==> src/rtl/uart_reg_bridge_pkg.sv <==
// Shared UART protocol constants, FSM state encoding and helpers for uart_reg_bridge.
// Latency: n/a (declarations only).
// Backpressure: n/a.
// Contents: opcode/reply bytes, timeout counter width, state and opcode enums, error-count helper.
package uart_reg_bridge_pkg;

  // Host command opcodes and bridge reply bytes.
  localparam logic [7:0] OP_WRITE = 8'h57;  // 'W'
  localparam logic [7:0] OP_READ  = 8'h52;  // 'R'
  localparam logic [7:0] RSP_OK   = 8'h4B;  // 'K'
  localparam logic [7:0] RSP_ERR  = 8'h3F;  // '?'

  // Inter-byte timeout counter width; TIMEOUT_CYCLES may go up to 2^24-1.
  localparam int unsigned TMO_W = 24;

  typedef enum logic [2:0] {
    ST_IDLE,
    ST_GET_ADDR,
    ST_GET_DATA,
    ST_READ,
    ST_RESP
  } state_e;

  typedef enum logic {
    OPC_WR,
    OPC_RD
  } opc_e;

  function automatic logic is_opcode(input logic [7:0] b);
    return (b == OP_WRITE) || (b == OP_READ);
  endfunction

  // Saturating increment for the protocol error counter.
  function automatic logic [7:0] err_inc(input logic [7:0] c);
    return (c == 8'hFF) ? c : c + 8'd1;
  endfunction

endpackage

==> src/rtl/uart_reg_bridge_if.sv <==
// Bundle of the UART byte stream and the register access bus seen by uart_reg_bridge.
// Latency: n/a (wires only).
// Backpressure: tx_busy stalls the reply byte; rx side has no backpressure.
// Ports: slave = bridge side (consumes rx/tx_busy/reg_rdata, drives wr_*/reg_*),
//        master = environment side (UART core plus register file).
interface uart_reg_bridge_if;

  logic       rx_valid;   // one-cycle pulse: rx_data holds a received byte
  logic [7:0] rx_data;
  logic       tx_busy;    // UART transmitter busy
  logic       wr_en;      // one-cycle pulse: launch wr_data on the transmitter
  logic [7:0] wr_data;
  logic [7:0] reg_addr;
  logic [7:0] reg_wdata;
  logic       reg_we;     // one-cycle write strobe
  logic       reg_re;     // one-cycle read strobe
  logic [7:0] reg_rdata;  // valid the cycle after reg_re

  modport slave (
    input  rx_valid, rx_data, tx_busy, reg_rdata,
    output wr_en, wr_data, reg_addr, reg_wdata, reg_we, reg_re
  );

  modport master (
    output rx_valid, rx_data, tx_busy, reg_rdata,
    input  wr_en, wr_data, reg_addr, reg_wdata, reg_we, reg_re
  );

endinterface

==> src/rtl/uart_reg_bridge_timeout.sv <==
// uart_timeout: counts idle cycles while enabled and flags an inter-byte timeout.
// Latency: expire_o is combinational from the count register, high in the cycle the count hits TIMEOUT_CYCLES-1.
// Backpressure: none; clear_i restarts the count and suppresses expiry in the same cycle.
// Ports: clk, rstb (async active-low), clear_i, enable_i, expire_o.
module uart_timeout
  import uart_reg_bridge_pkg::*;
#(
  parameter int unsigned TIMEOUT_CYCLES = 5000000
) (
  input  logic clk,
  input  logic rstb,
  input  logic clear_i,
  input  logic enable_i,
  output logic expire_o
);

  localparam logic [TMO_W-1:0] LAST = TMO_W'(TIMEOUT_CYCLES - 1);

  logic [TMO_W-1:0] cnt_q;
  logic [TMO_W-1:0] cnt_d;

  // Count is held at zero outside the waiting states so every wait starts fresh.
  always_comb begin
    cnt_d = cnt_q;
    if (clear_i || !enable_i) begin
      cnt_d = '0;
    end else if (cnt_q != LAST) begin
      cnt_d = cnt_q + TMO_W'(1);
    end
  end

  always_ff @(posedge clk or negedge rstb) begin
    if (!rstb) begin
      cnt_q <= '0;
    end else begin
      cnt_q <= cnt_d;
    end
  end

  // A byte in the expiry cycle (clear_i) wins over the timeout.
  assign expire_o = enable_i && !clear_i && (cnt_q == LAST);

endmodule

==> src/rtl/uart_reg_bridge.sv <==
// uart_reg_bridge: UART responder decoding 'W' addr data / 'R' addr commands into register accesses, one reply byte each.
// Latency: write data byte -> reg_we 1 cycle, -> wr_en 2 cycles; read addr byte -> reg_re 1 cycle, -> wr_en 3 cycles (tx idle).
// Backpressure: reply held in RESP while tx_busy is high; bytes arriving in READ/RESP are dropped and counted as errors.
// Ports: clk, rstb (async active-low), bus (uart_reg_bridge_if.slave), err_cnt (saturating error count), busy (state != IDLE).
module uart_reg_bridge
  import uart_reg_bridge_pkg::*;
#(
  parameter int unsigned TIMEOUT_CYCLES = 5000000
) (
  input  logic                   clk,
  input  logic                   rstb,
  uart_reg_bridge_if.slave       bus,
  output logic [7:0]             err_cnt,
  output logic                   busy
);

  state_e     state_q;
  opc_e       opc_q;
  logic [7:0] reply_q;
  logic       rd_pend_q;   // reply must be taken from reg_rdata this cycle
  logic       wr_en_q;
  logic [7:0] wr_data_q;
  logic [7:0] reg_addr_q;
  logic [7:0] reg_wdata_q;
  logic       reg_we_q;
  logic       reg_re_q;
  logic [7:0] err_cnt_q;

  logic tmo_en;
  logic tmo_expire;

  assign tmo_en = (state_q == ST_GET_ADDR) || (state_q == ST_GET_DATA);

  uart_timeout #(
    .TIMEOUT_CYCLES(TIMEOUT_CYCLES)
  ) u_timeout (
    .clk      (clk),
    .rstb     (rstb),
    .clear_i  (bus.rx_valid),
    .enable_i (tmo_en),
    .expire_o (tmo_expire)
  );

  always_ff @(posedge clk or negedge rstb) begin
    if (!rstb) begin
      state_q     <= ST_IDLE;
      opc_q       <= OPC_WR;
      reply_q     <= 8'h00;
      rd_pend_q   <= 1'b0;
      wr_en_q     <= 1'b0;
      wr_data_q   <= 8'h00;
      reg_addr_q  <= 8'h00;
      reg_wdata_q <= 8'h00;
      reg_we_q    <= 1'b0;
      reg_re_q    <= 1'b0;
      err_cnt_q   <= 8'h00;
    end else begin
      // Strobes are single-cycle unless re-asserted below.
      wr_en_q  <= 1'b0;
      reg_we_q <= 1'b0;
      reg_re_q <= 1'b0;

      case (state_q)
        ST_IDLE: begin
          if (bus.rx_valid) begin
            if (is_opcode(bus.rx_data)) begin
              opc_q   <= (bus.rx_data == OP_READ) ? OPC_RD : OPC_WR;
              state_q <= ST_GET_ADDR;
            end else begin
              reply_q   <= RSP_ERR;
              err_cnt_q <= err_inc(err_cnt_q);
              state_q   <= ST_RESP;
            end
          end
        end

        ST_GET_ADDR: begin
          if (bus.rx_valid) begin
            reg_addr_q <= bus.rx_data;
            if (opc_q == OPC_WR) begin
              state_q <= ST_GET_DATA;
            end else begin
              // reg_re is registered so it is high for the single READ cycle.
              reg_re_q <= 1'b1;
              state_q  <= ST_READ;
            end
          end else if (tmo_expire) begin
            err_cnt_q <= err_inc(err_cnt_q);
            state_q   <= ST_IDLE;
          end
        end

        ST_GET_DATA: begin
          if (bus.rx_valid) begin
            reg_wdata_q <= bus.rx_data;
            reg_we_q    <= 1'b1;
            reply_q     <= RSP_OK;
            state_q     <= ST_RESP;
          end else if (tmo_expire) begin
            err_cnt_q <= err_inc(err_cnt_q);
            state_q   <= ST_IDLE;
          end
        end

        ST_READ: begin
          // reg_rdata arrives next cycle, which is the first RESP cycle.
          if (bus.rx_valid) begin
            err_cnt_q <= err_inc(err_cnt_q);
          end
          rd_pend_q <= 1'b1;
          state_q   <= ST_RESP;
        end

        ST_RESP: begin
          if (bus.rx_valid) begin
            err_cnt_q <= err_inc(err_cnt_q);
          end
          // reg_rdata is only guaranteed for one cycle: latch it even if the
          // transmitter is busy so the reply survives an arbitrary stall.
          if (rd_pend_q) begin
            reply_q   <= bus.reg_rdata;
            rd_pend_q <= 1'b0;
          end
          if (!bus.tx_busy) begin
            wr_en_q   <= 1'b1;
            wr_data_q <= rd_pend_q ? bus.reg_rdata : reply_q;
            state_q   <= ST_IDLE;
          end
        end

        default: begin
          state_q <= ST_IDLE;
        end
      endcase
    end
  end

  assign bus.wr_en     = wr_en_q;
  assign bus.wr_data   = wr_data_q;
  assign bus.reg_addr  = reg_addr_q;
  assign bus.reg_wdata = reg_wdata_q;
  assign bus.reg_we    = reg_we_q;
  assign bus.reg_re    = reg_re_q;
  assign err_cnt       = err_cnt_q;
  assign busy          = (state_q != ST_IDLE);

endmodule

==> src/flat_wrapper.sv <==
// flat-port wrapper written by rule: the top's interface ports become plain ports
module uart_reg_bridge_flat import uart_reg_bridge_pkg::*;
#(
  parameter int unsigned TIMEOUT_CYCLES = 5000000
)
  (clk, rstb, err_cnt, busy, bus_rx_valid, bus_rx_data, bus_tx_busy, bus_reg_rdata, bus_wr_en, bus_wr_data, bus_reg_addr, bus_reg_wdata, bus_reg_we, bus_reg_re);
  uart_reg_bridge_if bus_i ();
  input  logic clk;
  input  logic rstb;
  output logic [7:0] err_cnt;
  output logic busy;
  input wire logic [$bits(bus_i.rx_valid)-1:0] bus_rx_valid;
  input wire logic [$bits(bus_i.rx_data)-1:0] bus_rx_data;
  input wire logic [$bits(bus_i.tx_busy)-1:0] bus_tx_busy;
  input wire logic [$bits(bus_i.reg_rdata)-1:0] bus_reg_rdata;
  output wire logic [$bits(bus_i.wr_en)-1:0] bus_wr_en;
  output wire logic [$bits(bus_i.wr_data)-1:0] bus_wr_data;
  output wire logic [$bits(bus_i.reg_addr)-1:0] bus_reg_addr;
  output wire logic [$bits(bus_i.reg_wdata)-1:0] bus_reg_wdata;
  output wire logic [$bits(bus_i.reg_we)-1:0] bus_reg_we;
  output wire logic [$bits(bus_i.reg_re)-1:0] bus_reg_re;
  assign bus_i.rx_valid = bus_rx_valid;
  assign bus_i.rx_data = bus_rx_data;
  assign bus_i.tx_busy = bus_tx_busy;
  assign bus_i.reg_rdata = bus_reg_rdata;
  assign bus_wr_en = bus_i.wr_en;
  assign bus_wr_data = bus_i.wr_data;
  assign bus_reg_addr = bus_i.reg_addr;
  assign bus_reg_wdata = bus_i.reg_wdata;
  assign bus_reg_we = bus_i.reg_we;
  assign bus_reg_re = bus_i.reg_re;
  uart_reg_bridge #(.TIMEOUT_CYCLES(TIMEOUT_CYCLES)) u_core (.clk(clk), .rstb(rstb), .bus(bus_i), .err_cnt(err_cnt), .busy(busy));
endmodule
==> config.mk <==
export PLATFORM = asap7
export DESIGN_NAME = uart_reg_bridge_flat
export DESIGN_NICKNAME = d
export VERILOG_FILES = /design/src/rtl/uart_reg_bridge_pkg.sv /design/src/rtl/uart_reg_bridge_if.sv /design/src/rtl/uart_reg_bridge_timeout.sv /design/src/rtl/uart_reg_bridge.sv /design/src/flat_wrapper.sv
export SDC_FILE = /design/constraint.sdc
export NUM_CORES = 1
export LEC_CHECK = 0
export BUFFER_PORTS_ARGS = -buffer_cell BUFx2_ASAP7_75t_R
export CAP_MARGIN = 20
export CORE_UTILIZATION = 53
export CORNER = BC
export DETAILED_ROUTE_END_ITERATION = 12
export HOLD_SLACK_MARGIN = 12.0
export PLACE_DENSITY = 0.83
export SLEW_MARGIN = 20
export SYNTH_ARGS = -nofsm -noshare
export SYNTH_HDL_FRONTEND = slang
export SYNTH_HIERARCHICAL = 1
export SYNTH_MINIMUM_KEEP_SIZE = 0
export SYNTH_SLANG_ARGS = --single-unit
export TNS_END_PERCENT = 10
==> constraint.sdc <==
# times in ps, capacitances in fF
create_clock -name clk -period 300 [get_ports clk]
set_input_delay 15 -clock clk [delete_from_list [all_inputs] [get_ports clk]]
set_output_delay 15 -clock clk [all_outputs]
set_load 3 [all_outputs]
==> asap7_excerpts/config.mk <==
# From asap7/config.mk (excerpt)
# A value set with ?= is a default, which the design's own settings replace.
export DONT_USE_CELLS          = *x1p*_ASAP7* *xp*_ASAP7*
export DONT_USE_CELLS          += SDF* ICG*
export IO_PLACER_H             ?= M4
export IO_PLACER_V             ?= M5
export PLACE_DENSITY ?= 0.60
export MIN_ROUTING_LAYER       ?= M2
export MIN_CLK_ROUTING_LAYER   ?= M4
export MAX_ROUTING_LAYER       ?= M7
==> asap7_excerpts/tech.lef <==
# From asap7/lef/asap7_tech_1x_201209.lef (excerpt)
LAYER M2
  TYPE ROUTING ;
  DIRECTION HORIZONTAL ;
  WIDTH 0.018 ;
  PITCH 0.045 0.036 ;
END M2
LAYER M3
  TYPE ROUTING ;
  DIRECTION VERTICAL ;
  PITCH 0.036 ;
  WIDTH 0.018 ;
END M3
LAYER M4
  TYPE ROUTING ;
  DIRECTION HORIZONTAL ;
  PITCH 0.048 ;
  WIDTH 0.024 ;
END M4
LAYER M5
  TYPE ROUTING ;
  DIRECTION VERTICAL ;
  PITCH 0.048 ;
  WIDTH 0.024 ;
END M5
LAYER M6
  TYPE ROUTING ;
  DIRECTION HORIZONTAL ;
  PITCH 0.064 ;
  WIDTH 0.032 ;
END M6
LAYER M7
  TYPE ROUTING ;
  DIRECTION VERTICAL ;
  PITCH 0.064 ;
  WIDTH 0.032 ;
  TYPE ROUTING ;
  DIRECTION VERTICAL ;
END M7
# From asap7/lef/asap7sc7p5t_28_R_1x_220121a.lef (excerpt)
SITE asap7sc7p5t
  CLASS CORE ;
  SIZE 0.054 BY 0.270 ;
END asap7sc7p5t
==> asap7_excerpts/setRC.tcl <==
# From asap7/setRC.tcl (excerpt)
# Resistance in kohm and capacitance in fF, per um of wire. Final timing uses extracted values instead.
set_layer_rc -layer M2 -resistance 4.62311E-02 -capacitance 1.84542E-01
set_layer_rc -layer M3 -resistance 3.63251E-02 -capacitance 1.53955E-01
set_layer_rc -layer M4 -resistance 2.03083E-02 -capacitance 1.89434E-01
set_layer_rc -layer M5 -resistance 1.93005E-02 -capacitance 1.71593E-01
set_layer_rc -layer M6 -resistance 1.18619E-02 -capacitance 1.76146E-01
set_layer_rc -layer M7 -resistance 1.25311E-02 -capacitance 1.47030E-01
set_wire_rc -signal -resistance 3.23151E-02 -capacitance 1.73323E-01
set_wire_rc -clock -resistance 5.13971E-02 -capacitance 1.44549E-01
==> asap7_excerpts/cells.lib <==
/* Parts of the Liberty data used for synthesis and timing (excerpt, values as in the source). It
   holds, for a selection of cell families, the type with the most total area after synthesis (run
   1). It also covers part of the worst setup path after synthesis (run 1). Some of that path's arcs
   have their delay table, with only the index points near the path's slews and loads. Further
   tables are examples, with their first few index points only. All files have the units and
   conditions of the first. Other cells, attributes and tables are omitted. */
/* asap7/lib/NLDM/asap7sc7p5t_AO_RVT_FF_nldm_211120.lib.gz */
library (asap7sc7p5t_AO_RVT_FF_nldm_211120) {
  delay_model : table_lookup;
  capacitive_load_unit (1,ff);
  leakage_power_unit : "1pW";
  time_unit : "1ps";
  voltage_unit : "1V";
  nom_temperature : 0;
  nom_voltage : 0.77;
  operating_conditions (PVT_0P77V_0C) {
    process : 1;
    temperature : 0;
    voltage : 0.77;
  }
  cell (AO21x1_ASAP7_75t_R) {
    area : 0.08748;
    leakage_power () {
      value : 82.0151;
    }
    pin (Y) {
      direction : output;
      function : "(A1 * A2) + (B)";
    }
    pin (A1) {
      direction : input;
      capacitance : 0.620008;
      rise_capacitance : 0.620008;
      fall_capacitance : 0.611597;
    }
    pin (A2) {
      direction : input;
      capacitance : 0.634173;
      rise_capacitance : 0.634173;
      fall_capacitance : 0.634001;
    }
    pin (B) {
      direction : input;
      capacitance : 0.634463;
      rise_capacitance : 0.626818;
      fall_capacitance : 0.634463;
    }
  }
}
/* asap7/lib/NLDM/asap7sc7p5t_INVBUF_RVT_FF_nldm_220122.lib.gz */
library (asap7sc7p5t_INVBUF_RVT_FF_nldm_211120) {
  lu_table_template (delay_template_7x7_x1) {
    variable_1 : input_net_transition;
    variable_2 : total_output_net_capacitance;
  }
  cell (BUFx6f_ASAP7_75t_R) {
    area : 0.1458;
    pin (Y) {
      direction : output;
      function : "A";
      timing () {
        related_pin : "A";
        timing_sense : positive_unate;
        timing_type : combinational;
        cell_rise (delay_template_7x7_x1) {
          index_1 ("5, 10, 20");
          index_2 ("5.76, 11.52");
          values ( \
            "12.8783, 15.8158", \
            "14.4453, 17.3573", \
            "17.0001, 19.9247" \
          );
        }
      }
    }
    pin (A) {
      direction : input;
      capacitance : 1.33316;
      rise_capacitance : 1.33316;
      fall_capacitance : 1.32962;
    }
  }
  cell (INVx1_ASAP7_75t_R) {
    area : 0.04374;
    leakage_power () {
      value : 32.6162;
    }
    pin (Y) {
      direction : output;
      function : "!A";
    }
    pin (A) {
      direction : input;
      capacitance : 0.683716;
      rise_capacitance : 0.683678;
      fall_capacitance : 0.683716;
    }
  }
}
/* asap7/lib/NLDM/asap7sc7p5t_OA_RVT_FF_nldm_211120.lib.gz */
library (asap7sc7p5t_OA_RVT_FF_nldm_211120) {
  lu_table_template (delay_template_7x7_x1) {
    variable_1 : input_net_transition;
    variable_2 : total_output_net_capacitance;
  }
  cell (OA211x2_ASAP7_75t_R) {
    area : 0.11664;
    pin (Y) {
      direction : output;
      function : "(A1 * B * C) + (A2 * B * C)";
      timing () {
        related_pin : "A1";
        timing_sense : positive_unate;
        timing_type : combinational;
        cell_rise (delay_template_7x7_x1) {
          index_1 ("5, 10");
          index_2 ("1.44, 2.88");
          values ( \
            "19.359, 22.2435", \
            "20.7787, 23.5675" \
          );
        }
      }
    }
    pin (A1) {
      direction : input;
      capacitance : 0.541166;
      rise_capacitance : 0.536639;
      fall_capacitance : 0.541166;
    }
    pin (A2) {
      direction : input;
      capacitance : 0.570419;
      rise_capacitance : 0.570067;
      fall_capacitance : 0.570419;
    }
    pin (B) {
      direction : input;
      capacitance : 0.437017;
      rise_capacitance : 0.437017;
      fall_capacitance : 0.430291;
    }
    pin (C) {
      direction : input;
      capacitance : 0.447261;
      rise_capacitance : 0.447261;
      fall_capacitance : 0.439142;
    }
  }
}
/* asap7/lib/NLDM/asap7sc7p5t_SIMPLE_RVT_FF_nldm_211120.lib.gz */
library (asap7sc7p5t_SIMPLE_RVT_FF_nldm_250407) {
  lu_table_template (delay_template_7x7) {
    variable_1 : input_net_transition;
    variable_2 : total_output_net_capacitance;
  }
  cell (AND3x1_ASAP7_75t_R) {
    area : 0.08748;
    pin (Y) {
      direction : output;
      function : "(A * B * C)";
      timing () {
        related_pin : "B";
        timing_sense : positive_unate;
        timing_type : combinational;
        cell_rise (delay_template_7x7) {
          index_1 ("20, 40");
          index_2 ("0.72, 1.44");
          values ( \
            "19.5793, 22.1907", \
            "22.2795, 24.9614" \
          );
        }
      }
    }
    pin (A) {
      direction : input;
      capacitance : 0.653322;
      rise_capacitance : 0.652422;
      fall_capacitance : 0.653322;
    }
    pin (B) {
      direction : input;
      capacitance : 0.612447;
      rise_capacitance : 0.612447;
      fall_capacitance : 0.601276;
    }
    pin (C) {
      direction : input;
      capacitance : 0.645417;
      rise_capacitance : 0.645417;
      fall_capacitance : 0.633478;
    }
  }
}
/* asap7/lib/NLDM/asap7sc7p5t_SEQ_RVT_FF_nldm_220123.lib */
library (asap7sc7p5t_SEQ_RVT_FF_nldm_220123) {
  lu_table_template (delay_template_7x7) {
    variable_1 : input_net_transition;
    variable_2 : total_output_net_capacitance;
  }
  power_lut_template (passive_power_template_7x1) {
    variable_1 : input_transition_time;
  }
  cell (DFFASRHQNx1_ASAP7_75t_R) {
    area : 0.37908;
    leakage_power () {
      value : 190.671;
    }
    pin (QN) {
      direction : output;
      function : "IQN";
      timing () {
        related_pin : "CLK";
        timing_sense : non_unate;
        timing_type : rising_edge;
        cell_rise (delay_template_7x7) {
          index_1 ("5, 10, 20");
          index_2 ("2.88, 5.76");
          values ( \
            "46.3054, 55.9834", \
            "47.8334, 57.5094", \
            "50.5411, 60.2201" \
          );
        }
      }
    }
    pin (CLK) {
      direction : input;
      capacitance : 0.503152;
      rise_capacitance : 0.503152;
      fall_capacitance : 0.502958;
      internal_power () {
        when : "(!D * !RESETN * !SETN * !QN)";
        rise_power (passive_power_template_7x1) {
          index_1 ("5, 10, 20");
          values ( \
            "0.3345, 0.32966, 0.324972" \
          );
        }
      }
    }
    pin (D) {
      direction : input;
      capacitance : 0.623429;
      rise_capacitance : 0.623429;
      fall_capacitance : 0.620511;
    }
    pin (RESETN) {
      direction : input;
      capacitance : 0.802909;
      rise_capacitance : 0.802909;
      fall_capacitance : 0.800303;
    }
    pin (SETN) {
      direction : input;
      capacitance : 1.16446;
      rise_capacitance : 1.16211;
      fall_capacitance : 1.16446;
    }
    ff (IQN,IQNN) {
      clear : "!SETN";
      clocked_on : "CLK";
      next_state : "!D";
      preset : "!RESETN";
    }
  }
}
; ---- Use of the excerpt's cells after synthesis (run 1)
[synth_cells_by_type]
columns = cell_type, n, total_area_um2
row1 = DFFASRHQNx1, 72, 27.294
row2 = AO21x1, 31, 2.712
row3 = INVx1, 56, 2.449
row4 = AND3x1, 24, 2.100
row5 = OA211x2, 8, 0.933
row6 = BUFx6f, 4, 0.583
row7 = types not in the excerpt (36), 181, 19.071
row8 = all cells, 376, 55.142

; ---- Slew, load and delay along the worst setup path after synthesis (run 1)
; OpenSTA, ideal clock, no wires.
[synth_path_start]
path_type = flip-flop to flip-flop
launch_clock_arrival_ps = 0.0
[synth_arcs]
columns = cell_type, pins, edges, in_slew_ps, fanout, load_cap_fF, cell_delay_ps
row1 = DFFASRHQNx1, CLK to QN, rise to rise, 0.0, 6, 5.05, 52.1
row2 = BUFx2, A to Y, rise to rise, 39.8, 10, 6.82, 28.7
row3 = AND2x2, A to Y, rise to rise, 23.7, 1, 0.57, 16.3
row4 = AND2x2, A to Y, rise to rise, 6.2, 7, 3.59, 18.5
row5 = AND3x1, C to Y, rise to rise, 14.6, 1, 0.63, 18.0
row6 = AND4x1, D to Y, rise to rise, 8.9, 2, 1.19, 23.9
row7 = BUFx2, A to Y, rise to rise, 13.4, 12, 9.34, 26.5
row8 = AND3x1, B to Y, rise to rise, 30.5, 1, 0.54, 20.3
row9 = OA211x2, A1 to Y, rise to rise, 8.5, 1, 0.61, 18.7
row10 = OA21x2, A1 to Y, rise to rise, 7.9, 1, 1.33, 16.4
row11 = BUFx6f, A to Y, rise to rise, 8.5, 9, 6.62, 14.4
row12 = AND4x1, C to Y, rise to rise, 10.0, 1, 1.68, 25.7
row13 = XNOR2x1, B to Y, rise to rise, 16.4, 1, 0.62, 16.2
[synth_capture]
t_arrival_ps = 295.7
required_ps = 284.6
slack_ps = -11.1

==> flow_summary.html, run 1 <==
<table>
<tr><th>Metric</th><th>Value</th></tr>
<tr><th colspan="2">Power and ir drop</th></tr>
<tr><td>Post-layout total power</td><td>810 µW</td></tr>
<tr><td>Clock Power Share</td><td>25.5%</td></tr>
<tr><td>Internal cell power</td><td>491 µW</td></tr>
<tr><td>Sequential fraction of design power</td><td>43.5%</td></tr>
<tr><td>Switching Power</td><td>319 µW</td></tr>
<tr><td>Cell area power density</td><td>11,600 mW/mm²</td></tr>
<tr><td>Net switching share of the total power</td><td>39.4%</td></tr>
<tr><td>Combinational share of power</td><td>31.0%</td></tr>
<tr><td>Maximum resistive drop on vdd</td><td>5.22 mV</td></tr>
<tr><td>P_leak</td><td>36.4 nW</td></tr>
<tr><th colspan="2">Drt</th></tr>
<tr><td>Total via count after detailed routing</td><td>4,057</td></tr>
<tr><td>Routed wire length</td><td>1.03 mm</td></tr>
<tr><td>Ratio of routed vias to standard cells</td><td>6.24</td></tr>
<tr><td>DRC violations left</td><td>0</td></tr>
<tr><td>ANT nets after route</td><td>0</td></tr>
<tr><td>Initial DRT Pass Iterations</td><td>3</td></tr>
<tr><td>DR WL/cell</td><td>1.59 µm</td></tr>
<tr><td>Iteration-0 DRC count of the detailed router</td><td>97</td></tr>
<tr><th colspan="2">Outcome</th></tr>
<tr><td>Result of the run</td><td>finished, final reports clean</td></tr>
<tr><th colspan="2">Cells and area</th></tr>
<tr><td>Most common cell after layout, fill and taps aside</td><td>BUFx2</td></tr>
<tr><td>Highest-count cells in the layout ignoring fill and taps</td><td>BUFx2, DFFASRHQNx1, TIEHIx1, INVx1, AO21x1</td></tr>
<tr><td>Final net count</td><td>591</td></tr>
<tr><td>Fraction of final layout cells sized beyond drive strength 1</td><td>38.4%</td></tr>
<tr><td>Area of all placed cells without fillers</td><td>69.8 µm²</td></tr>
<tr><td>Combined area of the multi-input logic cells</td><td>23.6 µm²</td></tr>
<tr><td>Post-route core utilization</td><td>68.8%</td></tr>
<tr><td>Layout filler cell count</td><td>487</td></tr>
<tr><td>Antenna cells</td><td>0</td></tr>
<tr><td>Sequential cell area</td><td>27.3 µm²</td></tr>
<tr><td>Syn-to-layout area delta</td><td>26.6%</td></tr>
<tr><td>Filler-free cell count of the finished design</td><td>650</td></tr>
<tr><th colspan="2">Floorplanning</th></tr>
<tr><td>Number of cell rows</td><td>37</td></tr>
<tr><td>Effective utilization at floorplan</td><td>54.4%</td></tr>
<tr><td>Core region area</td><td>101 µm²</td></tr>
<tr><td>Number of I/O pins</td><td>56</td></tr>
<tr><td>Die area</td><td>149 µm²</td></tr>
<tr><td>Die Span X</td><td>12.2 µm</td></tr>
<tr><td>Die H</td><td>12.2 µm</td></tr>
<tr><th colspan="2">Placed design</th></tr>
<tr><td>Port Buffers</td><td>55</td></tr>
<tr><td>Placer Congestion</td><td>0.528</td></tr>
<tr><td>Worst slack at placement</td><td>33.7 ps</td></tr>
<tr><td># placed instances</td><td>568</td></tr>
<tr><td>Detailed placer's ending HPWL</td><td>712 µm</td></tr>
<tr><td>DP Area</td><td>63.7 µm²</td></tr>
<tr><th colspan="2">Clocking</th></tr>
<tr><td>TritonCTS Buffers</td><td>9</td></tr>
<tr><td>TritonCTS clock tree</td><td>done</td></tr>
<tr><td>CTS H-tree lvls</td><td>3</td></tr>
<tr><td>Reg clk slew, reported paths</td><td>33 ps</td></tr>
<tr><td>Buffer depth of the longest clock path</td><td>2</td></tr>
<tr><td>Clock network latency to the later pin of the worst-skew pair</td><td>48 ps</td></tr>
<tr><td>Count of clock tree sinks</td><td>72</td></tr>
<tr><td>CTS root buf</td><td>BUFx2</td></tr>
<tr><th colspan="2">Critical path</th></tr>
<tr><td>Top fanout value on the critical path</td><td>9</td></tr>
<tr><td>CP Capture Point</td><td>u_core/err_cnt[5]</td></tr>
<tr><td>Capturing element type of the critical path</td><td>register</td></tr>
<tr><td>Timing startpoint of the critical path</td><td>u_core/state_q[0]</td></tr>
<tr><td>Cell depth of the worst flop-to-flop path</td><td>10</td></tr>
<tr><td>Type of origin of the critical path</td><td>register</td></tr>
<tr><td>Register-to-register setup slack</td><td>26 ps</td></tr>
<tr><td>Startpoint of the worst register-to-register path</td><td>u_core/state_q[0]</td></tr>
<tr><td>Required arrival time at the worst endpoint</td><td>333 ps</td></tr>
<tr><td>Type of the worst setup path</td><td>register to register</td></tr>
<tr><td>Worst Path Arrival</td><td>307 ps</td></tr>
<tr><td>End of the worst register-to-register path</td><td>u_core/err_cnt[5]</td></tr>
<tr><th colspan="2">Timing</th></tr>
<tr><td>Slew headroom</td><td>53.8%</td></tr>
<tr><td>Final hold slack</td><td>13.6 ps</td></tr>
<tr><td>Final Cycle Share</td><td>91.3%</td></tr>
<tr><td>Summed negative setup slack over all endpoints</td><td>0 ps</td></tr>
<tr><td>Post-layout worst setup margin</td><td>26.2 ps</td></tr>
<tr><td>Hold Fails Final Rpt</td><td>0</td></tr>
<tr><td>Worst Tran Pin Value</td><td>148 ps</td></tr>
<tr><td>Final Skew</td><td>5.26 ps</td></tr>
<tr><td>Final period demand of the worst path</td><td>274 ps</td></tr>
<tr><td>Setup repair after global routing missed its margin</td><td>no</td></tr>
<tr><td>Count of pins over their slew limit</td><td>0</td></tr>
<tr><td>Final setup violation count</td><td>0</td></tr>
<tr><td>Maximum clock rate</td><td>3.65 GHz</td></tr>
<tr><th colspan="2">GRT</th></tr>
<tr><td>Global-route usage over all layers</td><td>8.74%</td></tr>
<tr><td>Sum of overflow across all layers after global routing</td><td>0</td></tr>
<tr><td>Number of global-route vias before repair</td><td>3,875</td></tr>
<tr><td>Pin count of the biggest net entering global routing</td><td>57</td></tr>
<tr><td>Global-route wire length before repair</td><td>1.73 mm</td></tr>
<tr><th colspan="2">Logic synthesis</th></tr>
<tr><td>Biggest area consumer among synthesized cells</td><td>DFFASRHQNx1</td></tr>
<tr><td>Count of warnings emitted by yosys</td><td>34</td></tr>
<tr><td>Sequential fraction of the synthesis area</td><td>49.5%</td></tr>
<tr><td>Top cells by area in the synthesized netlist</td><td>DFFASRHQNx1, AO21x1, INVx1</td></tr>
<tr><td>Post-synthesis cell count</td><td>376</td></tr>
<tr><td>Number of synthesized register bits</td><td>72</td></tr>
<tr><td>Synthesized area divided by synthesized cell count</td><td>0.147 µm²</td></tr>
<tr><td>Post-Synthesis Cell Area</td><td>55.1 µm²</td></tr>
<tr><td>Synth unique cells</td><td>42</td></tr>
<tr><td>Area share of the largest cell type after synthesis</td><td>49.5%</td></tr>
<tr><th colspan="2">Min path</th></tr>
<tr><td>Kind of path behind the tightest hold check</td><td>input pin to async pin</td></tr>
<tr><th colspan="2">Job</th></tr>
<tr><td>Max Cap Violations</td><td>0</td></tr>
</table>
logic make-up (layout without fill, tap and decap cells):
logic type,count (synthesis),in the layout,synth area share (%)
flops,72,72,49.5
xor+xnor,12,12,3.65
other cells,2,72,0.159
simple gates,132,132,23.1
buf+inv,75,205,7.51
compound gates,83,83,16.1
sequential cells by signal, summed over array words and instances (netlist names):
signal and count:
u_core/bus.reg_addr 8, u_core/bus.reg_re 1, u_core/opc_q 1, u_core/reply_q 8, u_core/rd_pend_q 1, u_core/u_timeout/cnt_q 24
u_core/state_q 3, u_core/bus.wr_data 8, u_core/err_cnt 8, u_core/bus.wr_en 1, u_core/bus.reg_wdata 8, u_core/bus.reg_we 1
critical path, stage by stage (launching register included):
cell and delay [ps]:
DFFASRHQNx1 50, XOR2x2 27, AND2x2 14, AND2x2 15, AND3x1 17, AND4x1 25
AND4x1 23, OA21x2 16, OA21x2 25, AND4x1 28, XNOR2x1 16
cell type report:
type	instances	area share [%]
Clock buffer	9	0.940
Sequential cell	72	39.1
Tie cell	72	4.51
Clock inverter	7	0.940
Multi-Input combinational cell	227	33.8
Tap cell	74	3.09
Timing Repair Buffer	130	13.8
Inverter	59	3.82
synthesized netlist by cell type:
library cell,number
AO21x2,1
AND3x2,3
NOR3x1,2
NOR2x1,19
OAI21x1,10
OR4x1,7
OAI22x1,4
NOR2x2,1
XOR2x2,3
XNOR2x1,6
AO32x1,2
OR4x2,3
OR3x2,1
INVx1,56
OA21x2,14
OR3x4,3
AND2x2,15
OR2x2,9
BUFx3,1
AND4x1,9
OR2x4,1
INVx3,1
AO22x1,1
OA211x2,8
INVx4,1
AND3x1,24
NAND3x1,1
OA22x2,3
XNOR2x2,3
AND5x2,1
INVx2,1
AOI21x1,8
AO211x2,1
OR3x1,13
AND2x4,1
TIEHIx1,2
BUFx6f,4
OR2x6,1
AO21x1,31
DFFASRHQNx1,72
BUFx2,11
NAND2x1,18
routing by layer:
layer | up-vias | part of all wire, % | routed length, µm | GRT usage, %
M1 | 1556 | - | - | -
M2 | 2216 | 34 | 353 | 18.5
M3 | 243 | 52 | 539 | 18.6
M4 | 42 | 9.7 | 100 | 2.46
M5 | 0 | 3.7 | 38 | 3.34
M6 | 0 | 0 | 0 | 0
M7 | - | 0 | 0 | 0
worst min path at each step:
stage	start	end	slack [ps]	cells past startpoint
after floorplan	rstb	u_core/bus.reg_addr[0]	-2	0
after global placement	rstb	u_core/bus.wr_data[7]	21	1
after detailed placement	rstb	u_core/bus.wr_data[7]	21	1
after CTS	bus_reg_rdata[6]	u_core/reply_q[6]	13	6
after global routing	bus_reg_rdata[2]	u_core/bus.wr_data[2]	12	5
final	rstb	u_core/bus.wr_data[2]	14	5
power groups by stage:
stage | combinational (mW) | sequential (mW) | clock [mW]
CTS | 0.250 | 0.352 | 0.207
global route | 0.263 | 0.356 | 0.218
floorplan | 0.163 | 0.358 | 0
global placement | 0.225 | 0.360 | 0
finish | 0.251 | 0.352 | 0.207
detailed placement | 0.229 | 0.361 | 0
timing repair:
item,4_1_cts,5_1_grt
setup buffers,0,0
gates resized for setup,0,0
hold buffers,61,5
setup endpoints to repair,0,0
hold endpoints to repair,52,5
Note: power is estimated with default switching activity, not from simulation.
==> run 2, diff against run 1 <==
--- a/config.mk
+++ b/config.mk
@@ -7,11 +7,14 @@
 export LEC_CHECK = 0
 export BUFFER_PORTS_ARGS = -buffer_cell BUFx2_ASAP7_75t_R
 export CAP_MARGIN = 20
-export CORE_UTILIZATION = 53
+export CELL_PAD_IN_SITES_DETAIL_PLACEMENT = 0
+export CELL_PAD_IN_SITES_GLOBAL_PLACEMENT = 1
+export CORE_UTILIZATION = 44
 export CORNER = BC
+export CTS_BUF_LIST = BUFx4_ASAP7_75t_R
 export DETAILED_ROUTE_END_ITERATION = 12
 export HOLD_SLACK_MARGIN = 12.0
-export PLACE_DENSITY = 0.83
+export PLACE_DENSITY = 0.85
 export SLEW_MARGIN = 20
 export SYNTH_ARGS = -nofsm -noshare
 export SYNTH_HDL_FRONTEND = slang
==> flow_summary.html, run 2 (synthesis results as in run 1) <==
<table>
<tr><th>Metric</th><th>Value</th></tr>
<tr><th colspan="2">Outcome</th></tr>
<tr><td>Result of the run</td><td>finished, final reports clean (unchanged)</td></tr>
<tr><th colspan="2">GRT</th></tr>
<tr><td>Global-route wire length before repair</td><td>1.75 mm (was 1.73 mm)</td></tr>
<tr><td>Sum of overflow across all layers after global routing</td><td>0 (unchanged)</td></tr>
<tr><td>Number of global-route vias before repair</td><td>3,862 (was 3,875)</td></tr>
<tr><td>Pin count of the biggest net entering global routing</td><td>52 (was 57)</td></tr>
<tr><td>Global-route usage over all layers</td><td>7.56% (was 8.74%)</td></tr>
<tr><th colspan="2">Drt</th></tr>
<tr><td>Routed wire length</td><td>1.01 mm (was 1.03 mm)</td></tr>
<tr><td>Initial DRT Pass Iterations</td><td>2 (was 3)</td></tr>
<tr><td>Iteration-0 DRC count of the detailed router</td><td>89 (was 97)</td></tr>
<tr><td>DR WL/cell</td><td>1.56 µm (was 1.59 µm)</td></tr>
<tr><td>Total via count after detailed routing</td><td>3,968 (was 4,057)</td></tr>
<tr><td>Ratio of routed vias to standard cells</td><td>6.12 (was 6.24)</td></tr>
<tr><td>DRC violations left</td><td>0 (unchanged)</td></tr>
<tr><td>ANT nets after route</td><td>0 (unchanged)</td></tr>
<tr><th colspan="2">Clocking</th></tr>
<tr><td>Reg clk slew, reported paths</td><td>17 ps (was 33 ps)</td></tr>
<tr><td>Buffer depth of the longest clock path</td><td>2 (unchanged)</td></tr>
<tr><td>Count of clock tree sinks</td><td>72 (unchanged)</td></tr>
<tr><td>Number of instances resized during post-cts repair</td><td>0 (unchanged)</td></tr>
<tr><td>Number of buffers added to fix hold violations after cts</td><td>54 (was 61)</td></tr>
<tr><td>CTS root buf</td><td>BUFx4 (was BUFx2)</td></tr>
<tr><td>Setup Buffers After CTS</td><td>0 (unchanged)</td></tr>
<tr><td>TritonCTS Buffers</td><td>9 (unchanged)</td></tr>
<tr><td>TritonCTS clock tree</td><td>done (unchanged)</td></tr>
<tr><td>CTS H-tree lvls</td><td>3 (unchanged)</td></tr>
<tr><td>Clock network latency to the later pin of the worst-skew pair</td><td>48 ps (about the same)</td></tr>
<tr><th colspan="2">Power and ir drop</th></tr>
<tr><td>Post-layout total power</td><td>824 µW (was 810 µW)</td></tr>
<tr><td>P_leak</td><td>36.2 nW (was 36.4 nW)</td></tr>
<tr><td>Cell area power density</td><td>11,800 mW/mm² (was 11,600 mW/mm²)</td></tr>
<tr><td>Maximum resistive drop on vdd</td><td>8.06 mV (was 5.22 mV)</td></tr>
<tr><th colspan="2">Timing</th></tr>
<tr><td>Count of pins over their slew limit</td><td>0 (unchanged)</td></tr>
<tr><td>Final Cycle Share</td><td>90.4% (was 91.3%)</td></tr>
<tr><td>Setup repair after global routing missed its margin</td><td>no (unchanged)</td></tr>
<tr><td>Slew headroom</td><td>44.5% (was 53.8%)</td></tr>
<tr><td>Final setup violation count</td><td>0 (unchanged)</td></tr>
<tr><td>Summed negative setup slack over all endpoints</td><td>0 ps (unchanged)</td></tr>
<tr><td>Post-layout worst setup margin</td><td>28.7 ps (was 26.2 ps)</td></tr>
<tr><td>Hold Fails Final Rpt</td><td>0 (unchanged)</td></tr>
<tr><td>Final Skew</td><td>3.23 ps (was 5.26 ps)</td></tr>
<tr><td>Maximum clock rate</td><td>3.69 GHz (was 3.65 GHz)</td></tr>
<tr><td>Worst Tran Pin Value</td><td>177 ps (was 148 ps)</td></tr>
<tr><td>Final hold slack</td><td>15.4 ps (was 13.6 ps)</td></tr>
<tr><td>Final period demand of the worst path</td><td>271 ps (was 274 ps)</td></tr>
<tr><th colspan="2">Critical path</th></tr>
<tr><td>Top fanout value on the critical path</td><td>9 (unchanged)</td></tr>
<tr><td>Worst Path Arrival</td><td>304 ps (was 307 ps)</td></tr>
<tr><td>Required arrival time at the worst endpoint</td><td>332 ps (was 333 ps)</td></tr>
<tr><td>Register-to-register setup slack</td><td>29 ps (was 26 ps)</td></tr>
<tr><td>Type of origin of the critical path</td><td>register (unchanged)</td></tr>
<tr><td>Capturing element type of the critical path</td><td>register (unchanged)</td></tr>
<tr><td>Type of the worst setup path</td><td>register to register (unchanged)</td></tr>
<tr><th colspan="2">Cells and area</th></tr>
<tr><td>Highest-count cells in the layout ignoring fill and taps</td><td>BUFx2, DFFASRHQNx1, TIEHIx1, INVx1, AO21x1 (unchanged)</td></tr>
<tr><td>Antenna cells</td><td>0 (unchanged)</td></tr>
<tr><td>Syn-to-layout area delta</td><td>26.1% (was 26.6%)</td></tr>
<tr><td>Largest reg by FF count</td><td>u_core/u_timeout/cnt_q (unchanged)</td></tr>
<tr><td>Largest register FFs</td><td>24 (unchanged)</td></tr>
<tr><td>Fraction of final layout cells sized beyond drive strength 1</td><td>37.3% (was 38.4%)</td></tr>
<tr><td>Most common cell after layout, fill and taps aside</td><td>BUFx2 (unchanged)</td></tr>
<tr><td>Final net count</td><td>581 (was 591)</td></tr>
<tr><th colspan="2">Floorplanning</th></tr>
<tr><td>Number of I/O pins</td><td>56 (unchanged)</td></tr>
<tr><td>Die H</td><td>13.2 µm (was 12.2 µm)</td></tr>
<tr><td>Number of cell rows</td><td>41 (was 37)</td></tr>
<tr><td>Die Span X</td><td>13.2 µm (was 12.2 µm)</td></tr>
<tr><td>Effective utilization at floorplan</td><td>44.8% (was 54.4%)</td></tr>
<tr><td>Die area</td><td>174 µm² (was 149 µm²)</td></tr>
<tr><td>Core region area</td><td>123 µm² (was 101 µm²)</td></tr>
<tr><th colspan="2">Placed design</th></tr>
<tr><td>Port Buffers</td><td>55 (unchanged)</td></tr>
<tr><td>Worst slack at placement</td><td>33.0 ps (was 33.7 ps)</td></tr>
<tr><td>Detailed placer's ending HPWL</td><td>699 µm (was 712 µm)</td></tr>
<tr><td>Placer Congestion</td><td>0.517 (was 0.528)</td></tr>
<tr><th colspan="2">Job</th></tr>
<tr><td>Max Cap Violations</td><td>0 (unchanged)</td></tr>
<tr><th colspan="2">Min path</th></tr>
<tr><td>Kind of path behind the tightest hold check</td><td>input pin to register (was input pin to async pin)</td></tr>
</table>
==> run 2: per-layer routing <==
metal | vias up | part of all wire, % | GRT usage, % | wire [µm]
M1 | 1536 | - | - | -
M2 | 2215 | 38 | 16.5 | 387
M3 | 182 | 51 | 15.3 | 512
M4 | 35 | 7.1 | 2.44 | 72
M5 | 0 | 3.7 | 2.95 | 37
M6 | 0 | 0 | 0 | 0
M7 | - | 0 | 0 | 0
==> run 2: report_power, final <==
part           switching, mW  leakage, nW  internal, mW
clock                  0.134         1.05        0.0890
sequential            0.0348         7.97         0.318
combinational          0.134         27.2         0.113
total                  0.303         36.2         0.521
==> run 2: area by class of cell <==
type | instances | area, µm²
multi-input cells | 227 | 23.6
repair buffers | 120 | 8.94
inverters | 59 | 2.67
well taps | 82 | 2.39
fillers | 648 | 53.6
clock inverters | 6 | 0.437
flip-flops and latches | 72 | 27.3
clock buffers | 10 | 1.02
tie cells | 72 | 3.15
==> run 2: critical path: stages, from the launching register on <==
cell,delay [ps]
DFFASRHQNx1,46
XOR2x2,27
AND2x2,14
AND2x2,15
AND3x1,18
AND4x1,25
AND4x1,23
OA21x2,16
OA21x2,25
AND4x1,29
XNOR2x1,17
==> run 2: metrics by stage <==
step                      cells  area, µm²  util, %
final                       648       69.5     56.5
after global placement      576       64.0     52.0
after detailed placement    576       64.0     52.0
after floorplan             446       58.3        -
after CTS                   646       69.4     56.3
after global routing        648       69.5     56.5
==> run 2: worst paths after layout <==
| path | startpoint | endpoint | depth (start not counted) |
|---|---|---|---|
| setup / recovery | u_core/state_q[0] | u_core/err_cnt[3] | 10 |
| setup reg to reg | u_core/state_q[0] | u_core/err_cnt[3] | 10 |
| max in group asynchronous | rstb | u_core/u_timeout/cnt_q[20] | 4 |
| hold / removal | bus_rx_data[6] | u_core/bus.reg_wdata[6] | 5 |
| hold reg to reg | u_core/reply_q[5] | u_core/reply_q[5] | 1 |
| min in group asynchronous | rstb | u_core/bus.wr_en | 3 |
==> run 3, diff against run 2 <==
--- a/config.mk
+++ b/config.mk
@@ -5,6 +5,7 @@
 export SDC_FILE = /design/constraint.sdc
 export NUM_CORES = 1
 export LEC_CHECK = 0
+export ABC_AREA = 1
 export BUFFER_PORTS_ARGS = -buffer_cell BUFx2_ASAP7_75t_R
 export CAP_MARGIN = 20
 export CELL_PAD_IN_SITES_DETAIL_PLACEMENT = 0
==> flow_summary.html, run 3 <==
<table>
<tr><th>Metric</th><th>Value</th></tr>
<tr><th colspan="2">Logic synthesis</th></tr>
<tr><td>Most frequently used cell type in the post-synthesis netlist</td><td>NOR2x1 (was DFFASRHQNx1)</td></tr>
<tr><td>Biggest area consumer among synthesized cells</td><td>DFFASRHQNx1 (unchanged)</td></tr>
<tr><td>Count of warnings emitted by yosys</td><td>34 (unchanged)</td></tr>
<tr><td>Sequential fraction of the synthesis area</td><td>42.9% (was 49.5%)</td></tr>
<tr><td>Number of synthesized register bits</td><td>72 (unchanged)</td></tr>
<tr><td>Post-synthesis cell count</td><td>473 (was 376)</td></tr>
<tr><td>Area share of the largest cell type after synthesis</td><td>42.9% (was 49.5%)</td></tr>
<tr><td>Post-Synthesis Cell Area</td><td>63.6 µm² (was 55.1 µm²)</td></tr>
<tr><td>Top FF cell, synth</td><td>DFFASRHQNx1 (unchanged)</td></tr>
<tr><td>Top cells by area in the synthesized netlist</td><td>DFFASRHQNx1, NOR2x1, OAI21x1 (was DFFASRHQNx1, AO21x1, INVx1)</td></tr>
<tr><td>Synthesized area divided by synthesized cell count</td><td>0.134 µm² (was 0.147 µm²)</td></tr>
<tr><td>Synth unique cells</td><td>31 (was 42)</td></tr>
<tr><td>Synth top cells by count</td><td>NOR2x1, DFFASRHQNx1, INVx1 (was DFFASRHQNx1, INVx1, AO21x1)</td></tr>
<tr><td>Fraction of registers with async set/reset</td><td>100% (unchanged)</td></tr>
<tr><th colspan="2">Timing</th></tr>
<tr><td>Final Skew</td><td>2.93 ps (was 3.23 ps)</td></tr>
<tr><td>Count of pins over their slew limit</td><td>0 (unchanged)</td></tr>
<tr><td>Hold Fails Final Rpt</td><td>0 (unchanged)</td></tr>
<tr><td>Slew headroom</td><td>66.7% (was 44.5%)</td></tr>
<tr><td>Setup repair after global routing missed its margin</td><td>no (unchanged)</td></tr>
<tr><td>Final period demand of the worst path</td><td>288 ps (was 271 ps)</td></tr>
<tr><td>Final Cycle Share</td><td>95.9% (was 90.4%)</td></tr>
<tr><td>Maximum clock rate</td><td>3.48 GHz (was 3.69 GHz)</td></tr>
<tr><td>Summed negative setup slack over all endpoints</td><td>0 ps (unchanged)</td></tr>
<tr><td>Worst Tran Pin Value</td><td>107 ps (was 177 ps)</td></tr>
<tr><td>Final setup violation count</td><td>0 (unchanged)</td></tr>
<tr><th colspan="2">Cells and area</th></tr>
<tr><td>Area of all placed cells without fillers</td><td>78.6 µm² (was 69.5 µm²)</td></tr>
<tr><td>Syn-to-layout area delta</td><td>23.6% (was 26.1%)</td></tr>
<tr><td>Final net count</td><td>682 (was 581)</td></tr>
<tr><td>Largest reg by FF count</td><td>u_core/u_timeout/cnt_q (unchanged)</td></tr>
<tr><td>Antenna cells</td><td>0 (unchanged)</td></tr>
<tr><td>Highest-count cells in the layout ignoring fill and taps</td><td>BUFx2, NOR2x1, DFFASRHQNx1, TIEHIx1, INVx1 (was BUFx2, DFFASRHQNx1, TIEHIx1, INVx1, AO21x1)</td></tr>
<tr><td>Largest register FFs</td><td>24 (unchanged)</td></tr>
<tr><td>Most common cell after layout, fill and taps aside</td><td>BUFx2 (unchanged)</td></tr>
<tr><td>Fraction of final layout cells sized beyond drive strength 1</td><td>29.4% (was 37.3%)</td></tr>
<tr><th colspan="2">Min path</th></tr>
<tr><td>Kind of path behind the tightest hold check</td><td>input pin to register (unchanged)</td></tr>
<tr><td>Hold path cells</td><td>4 (was 5)</td></tr>
<tr><td>Origin of the worst min-delay path</td><td>bus_rx_valid (was bus_rx_data[6])</td></tr>
<tr><th colspan="2">Drt</th></tr>
<tr><td>Post-route M2 wirelength</td><td>442 µm (was 387 µm)</td></tr>
<tr><td>DRC violations left</td><td>0 (unchanged)</td></tr>
<tr><td>DR WL/cell</td><td>1.53 µm (was 1.56 µm)</td></tr>
<tr><td>Initial DRT Pass Iterations</td><td>4 (was 2)</td></tr>
<tr><td>ANT nets after route</td><td>0 (unchanged)</td></tr>
<tr><td>Total via count after detailed routing</td><td>4,521 (was 3,968)</td></tr>
<tr><td>Iteration-0 DRC count of the detailed router</td><td>123 (was 89)</td></tr>
<tr><td>Length of routed M4 wiring</td><td>80 µm (was 72 µm)</td></tr>
<tr><td>Ratio of routed vias to standard cells</td><td>5.99 (was 6.12)</td></tr>
<tr><td>Routed wire length</td><td>1.16 mm (was 1.01 mm)</td></tr>
<tr><td>M3 wire length</td><td>583 µm (was 512 µm)</td></tr>
<tr><th colspan="2">Clocking</th></tr>
<tr><td>Number of instances resized during post-cts repair</td><td>0 (unchanged)</td></tr>
<tr><td>Clock network latency to the later pin of the worst-skew pair</td><td>47 ps (was 48 ps)</td></tr>
<tr><td>Buffer depth of the longest clock path</td><td>2 (unchanged)</td></tr>
<tr><td>TritonCTS Buffers</td><td>9 (unchanged)</td></tr>
<tr><td>Reg clk slew, reported paths</td><td>18 ps (was 17 ps)</td></tr>
<tr><td>TritonCTS clock tree</td><td>done (unchanged)</td></tr>
<tr><td>CTS root buf</td><td>BUFx4 (unchanged)</td></tr>
<tr><td>CTS H-tree lvls</td><td>3 (unchanged)</td></tr>
<tr><td>Count of clock tree sinks</td><td>72 (unchanged)</td></tr>
<tr><th colspan="2">Outcome</th></tr>
<tr><td>Result of the run</td><td>finished, final reports clean (unchanged)</td></tr>
<tr><th colspan="2">Floorplanning</th></tr>
<tr><td>Die H</td><td>14.0 µm (was 13.2 µm)</td></tr>
<tr><td>Core region area</td><td>142 µm² (was 123 µm²)</td></tr>
<tr><td>Die area</td><td>197 µm² (was 174 µm²)</td></tr>
<tr><td>Die Span X</td><td>14.0 µm (was 13.2 µm)</td></tr>
<tr><td>Number of I/O pins</td><td>56 (unchanged)</td></tr>
<tr><td>Effective utilization at floorplan</td><td>44.7% (was 44.8%)</td></tr>
<tr><td>Number of cell rows</td><td>44 (was 41)</td></tr>
<tr><th colspan="2">Critical path</th></tr>
<tr><td>Type of the worst setup path</td><td>register to register (unchanged)</td></tr>
<tr><td>Cell depth of the worst flop-to-flop path</td><td>12 (was 10)</td></tr>
<tr><td>Critical Path Slowest Stage Cell</td><td>DFFASRHQNx1 (unchanged)</td></tr>
<tr><td>Required arrival time at the worst endpoint</td><td>334 ps (was 332 ps)</td></tr>
<tr><td>Timing startpoint of the critical path</td><td>u_core/u_timeout/cnt_q[0] (was u_core/state_q[0])</td></tr>
<tr><td>Startpoint of the worst register-to-register path</td><td>u_core/u_timeout/cnt_q[0] (was u_core/state_q[0])</td></tr>
<tr><td>Worst Path Arrival</td><td>322 ps (was 304 ps)</td></tr>
<tr><td>Capturing element type of the critical path</td><td>register (unchanged)</td></tr>
<tr><td>Top fanout value on the critical path</td><td>7 (was 9)</td></tr>
<tr><td>Crit path largest cell delay</td><td>54 ps (was 46 ps)</td></tr>
<tr><td>Type of origin of the critical path</td><td>register (unchanged)</td></tr>
<tr><td>Register-to-register setup slack</td><td>12 ps (was 29 ps)</td></tr>
<tr><td>CP cell instances</td><td>NOR2x2 -&gt; NAND2x2 -&gt; NOR2x2 -&gt; AND2x2 -&gt; INVx2 -&gt; NOR3x1 -&gt; AND2x2 -&gt; AOI21x1 -&gt; NOR2x1 -&gt; NAND2x1 -&gt; OAI21x1 -&gt; NAND2x1 (was XOR2x2 -&gt; AND2x2 -&gt; AND2x2 -&gt; AND3x1 -&gt; AND4x1 -&gt; AND4x1 -&gt; OA21x2 -&gt; OA21x2 -&gt; AND4x1 -&gt; XNOR2x1)</td></tr>
<tr><th colspan="2">Power and ir drop</th></tr>
<tr><td>Internal cell power</td><td>588 µW (was 521 µW)</td></tr>
<tr><td>Combinational share of power</td><td>39.2% (was 30.0%)</td></tr>
<tr><td>Maximum resistive drop on vdd</td><td>2.82 mV (was 8.06 mV)</td></tr>
<tr><td>P_leak</td><td>37.6 nW (was 36.2 nW)</td></tr>
<tr><td>Sequential fraction of design power</td><td>37.6% (was 42.9%)</td></tr>
<tr><td>Clock Power Share</td><td>23.2% (was 27.1%)</td></tr>
<tr><td>Net switching share of the total power</td><td>39.4% (was 36.8%)</td></tr>
<tr><td>Switching Power</td><td>382 µW (was 303 µW)</td></tr>
<tr><td>Cell area power density</td><td>12,300 mW/mm² (was 11,800 mW/mm²)</td></tr>
<tr><th colspan="2">Placed design</th></tr>
<tr><td>Placer Congestion</td><td>0.537 (was 0.517)</td></tr>
<tr><td>Port Buffers</td><td>55 (unchanged)</td></tr>
<tr><td>DP Area</td><td>72.7 µm² (was 64.0 µm²)</td></tr>
<tr><td>Detailed placer's ending HPWL</td><td>823 µm (was 699 µm)</td></tr>
<tr><th colspan="2">Job</th></tr>
<tr><td>Max Cap Violations</td><td>0 (unchanged)</td></tr>
<tr><th colspan="2">GRT</th></tr>
<tr><td>Sum of overflow across all layers after global routing</td><td>0 (unchanged)</td></tr>
<tr><td>Global-route wire length before repair</td><td>1.95 mm (was 1.75 mm)</td></tr>
<tr><td>Pin count of the biggest net entering global routing</td><td>34 (was 52)</td></tr>
<tr><td>Global-route usage over all layers</td><td>7.68% (was 7.56%)</td></tr>
<tr><td>Number of global-route vias before repair</td><td>4,315 (was 3,862)</td></tr>
</table>
[run 3: cell types whose count changed in the layout (fill, tap and decap cells not counted), moves of 13 or more]
cell,before,now
AND3x1,24,11
OAI21x1,10,41
OR3x1,13,0
NOR2x1,19,80
NAND2x1,18,51
INVx1,56,71
[run 3: cell type report]
cell class              instances  area [µm²]
clock buffers                  10        1.02
clock inverters                 6       0.452
fillers                       740        63.8
inverters                      82        3.78
multi-input cells             306        31.5
flip-flops and latches         72        27.3
well taps                      88        2.57
tie cells                      72        3.15
repair buffers                119        8.86
[run 3: through the flow]
stage                     setup slack [ps]  hold slack (ps)  total power, mW  utilization [%]  cells
after detailed placement              7.25             32.4            0.724             51.1    679
after floorplan                       21.6            -1.90            0.651                -    543
after global routing                 0.477             13.2             1.01             55.2    755
final                                 12.4             15.4            0.970             55.2    755
after CTS                             3.18             12.8            0.969             55.1    754
after global placement                11.5             32.4            0.720             51.1    679
[run 3: final timing paths]
| check | to |
|---|---|
| max reg2reg | u_core/err_cnt[0] |
| max in group asynchronous | u_core/bus.reg_wdata[5] |
| min reg2reg | u_core/opc_q |
| min | u_core/state_q[0] |
| max | u_core/err_cnt[0] |
| min in group asynchronous | u_core/u_timeout/cnt_q[20] |
[run 3: repair_timing]
item / in CTS / in global routing
hold buffers: 59 / 0
endpoints found under the setup margin: 0 / 7
endpoints found under the hold margin: 83 / 0
setup buffers: 0 / 1
[run 3: logic make-up after synthesis]
kind of cell | after synthesis | share of synthesized area (%)
compound gates | 110 | 18.2
xor+xnor | 9 | 2.29
buf+inv | 93 | 7.43
flops | 72 | 42.9
other cells | 2 | 0.138
simple gates | 187 | 29.1
[run 3: power groups by stage]
stage | Sequential (mW) | Clock (mW) | Combinational, mW
global placement | 0.379 | 0 | 0.341
floorplan | 0.369 | 0 | 0.282
finish | 0.364 | 0.225 | 0.380
detailed placement | 0.380 | 0 | 0.343
global route | 0.366 | 0.242 | 0.399
CTS | 0.372 | 0.230 | 0.367
[run 3: worst max-delay path, delay by kind of cell, from the launching register on]
family,cells,cell delay (ps)
AOI/OAI and AO/OA,2,29
buffers and inverters,1,19
DFF,1,54
and+or+nand+nor,9,169
[run 3: routing by layer]
metal	GRT usage, %	share of wire (%)	vias up
M1	-	-	1774
M2	16.6	38	2488
M3	15.7	50	206
M4	1.87	6.9	51
M5	3.40	4.4	2
M6	0	0	0
M7	0	0	-
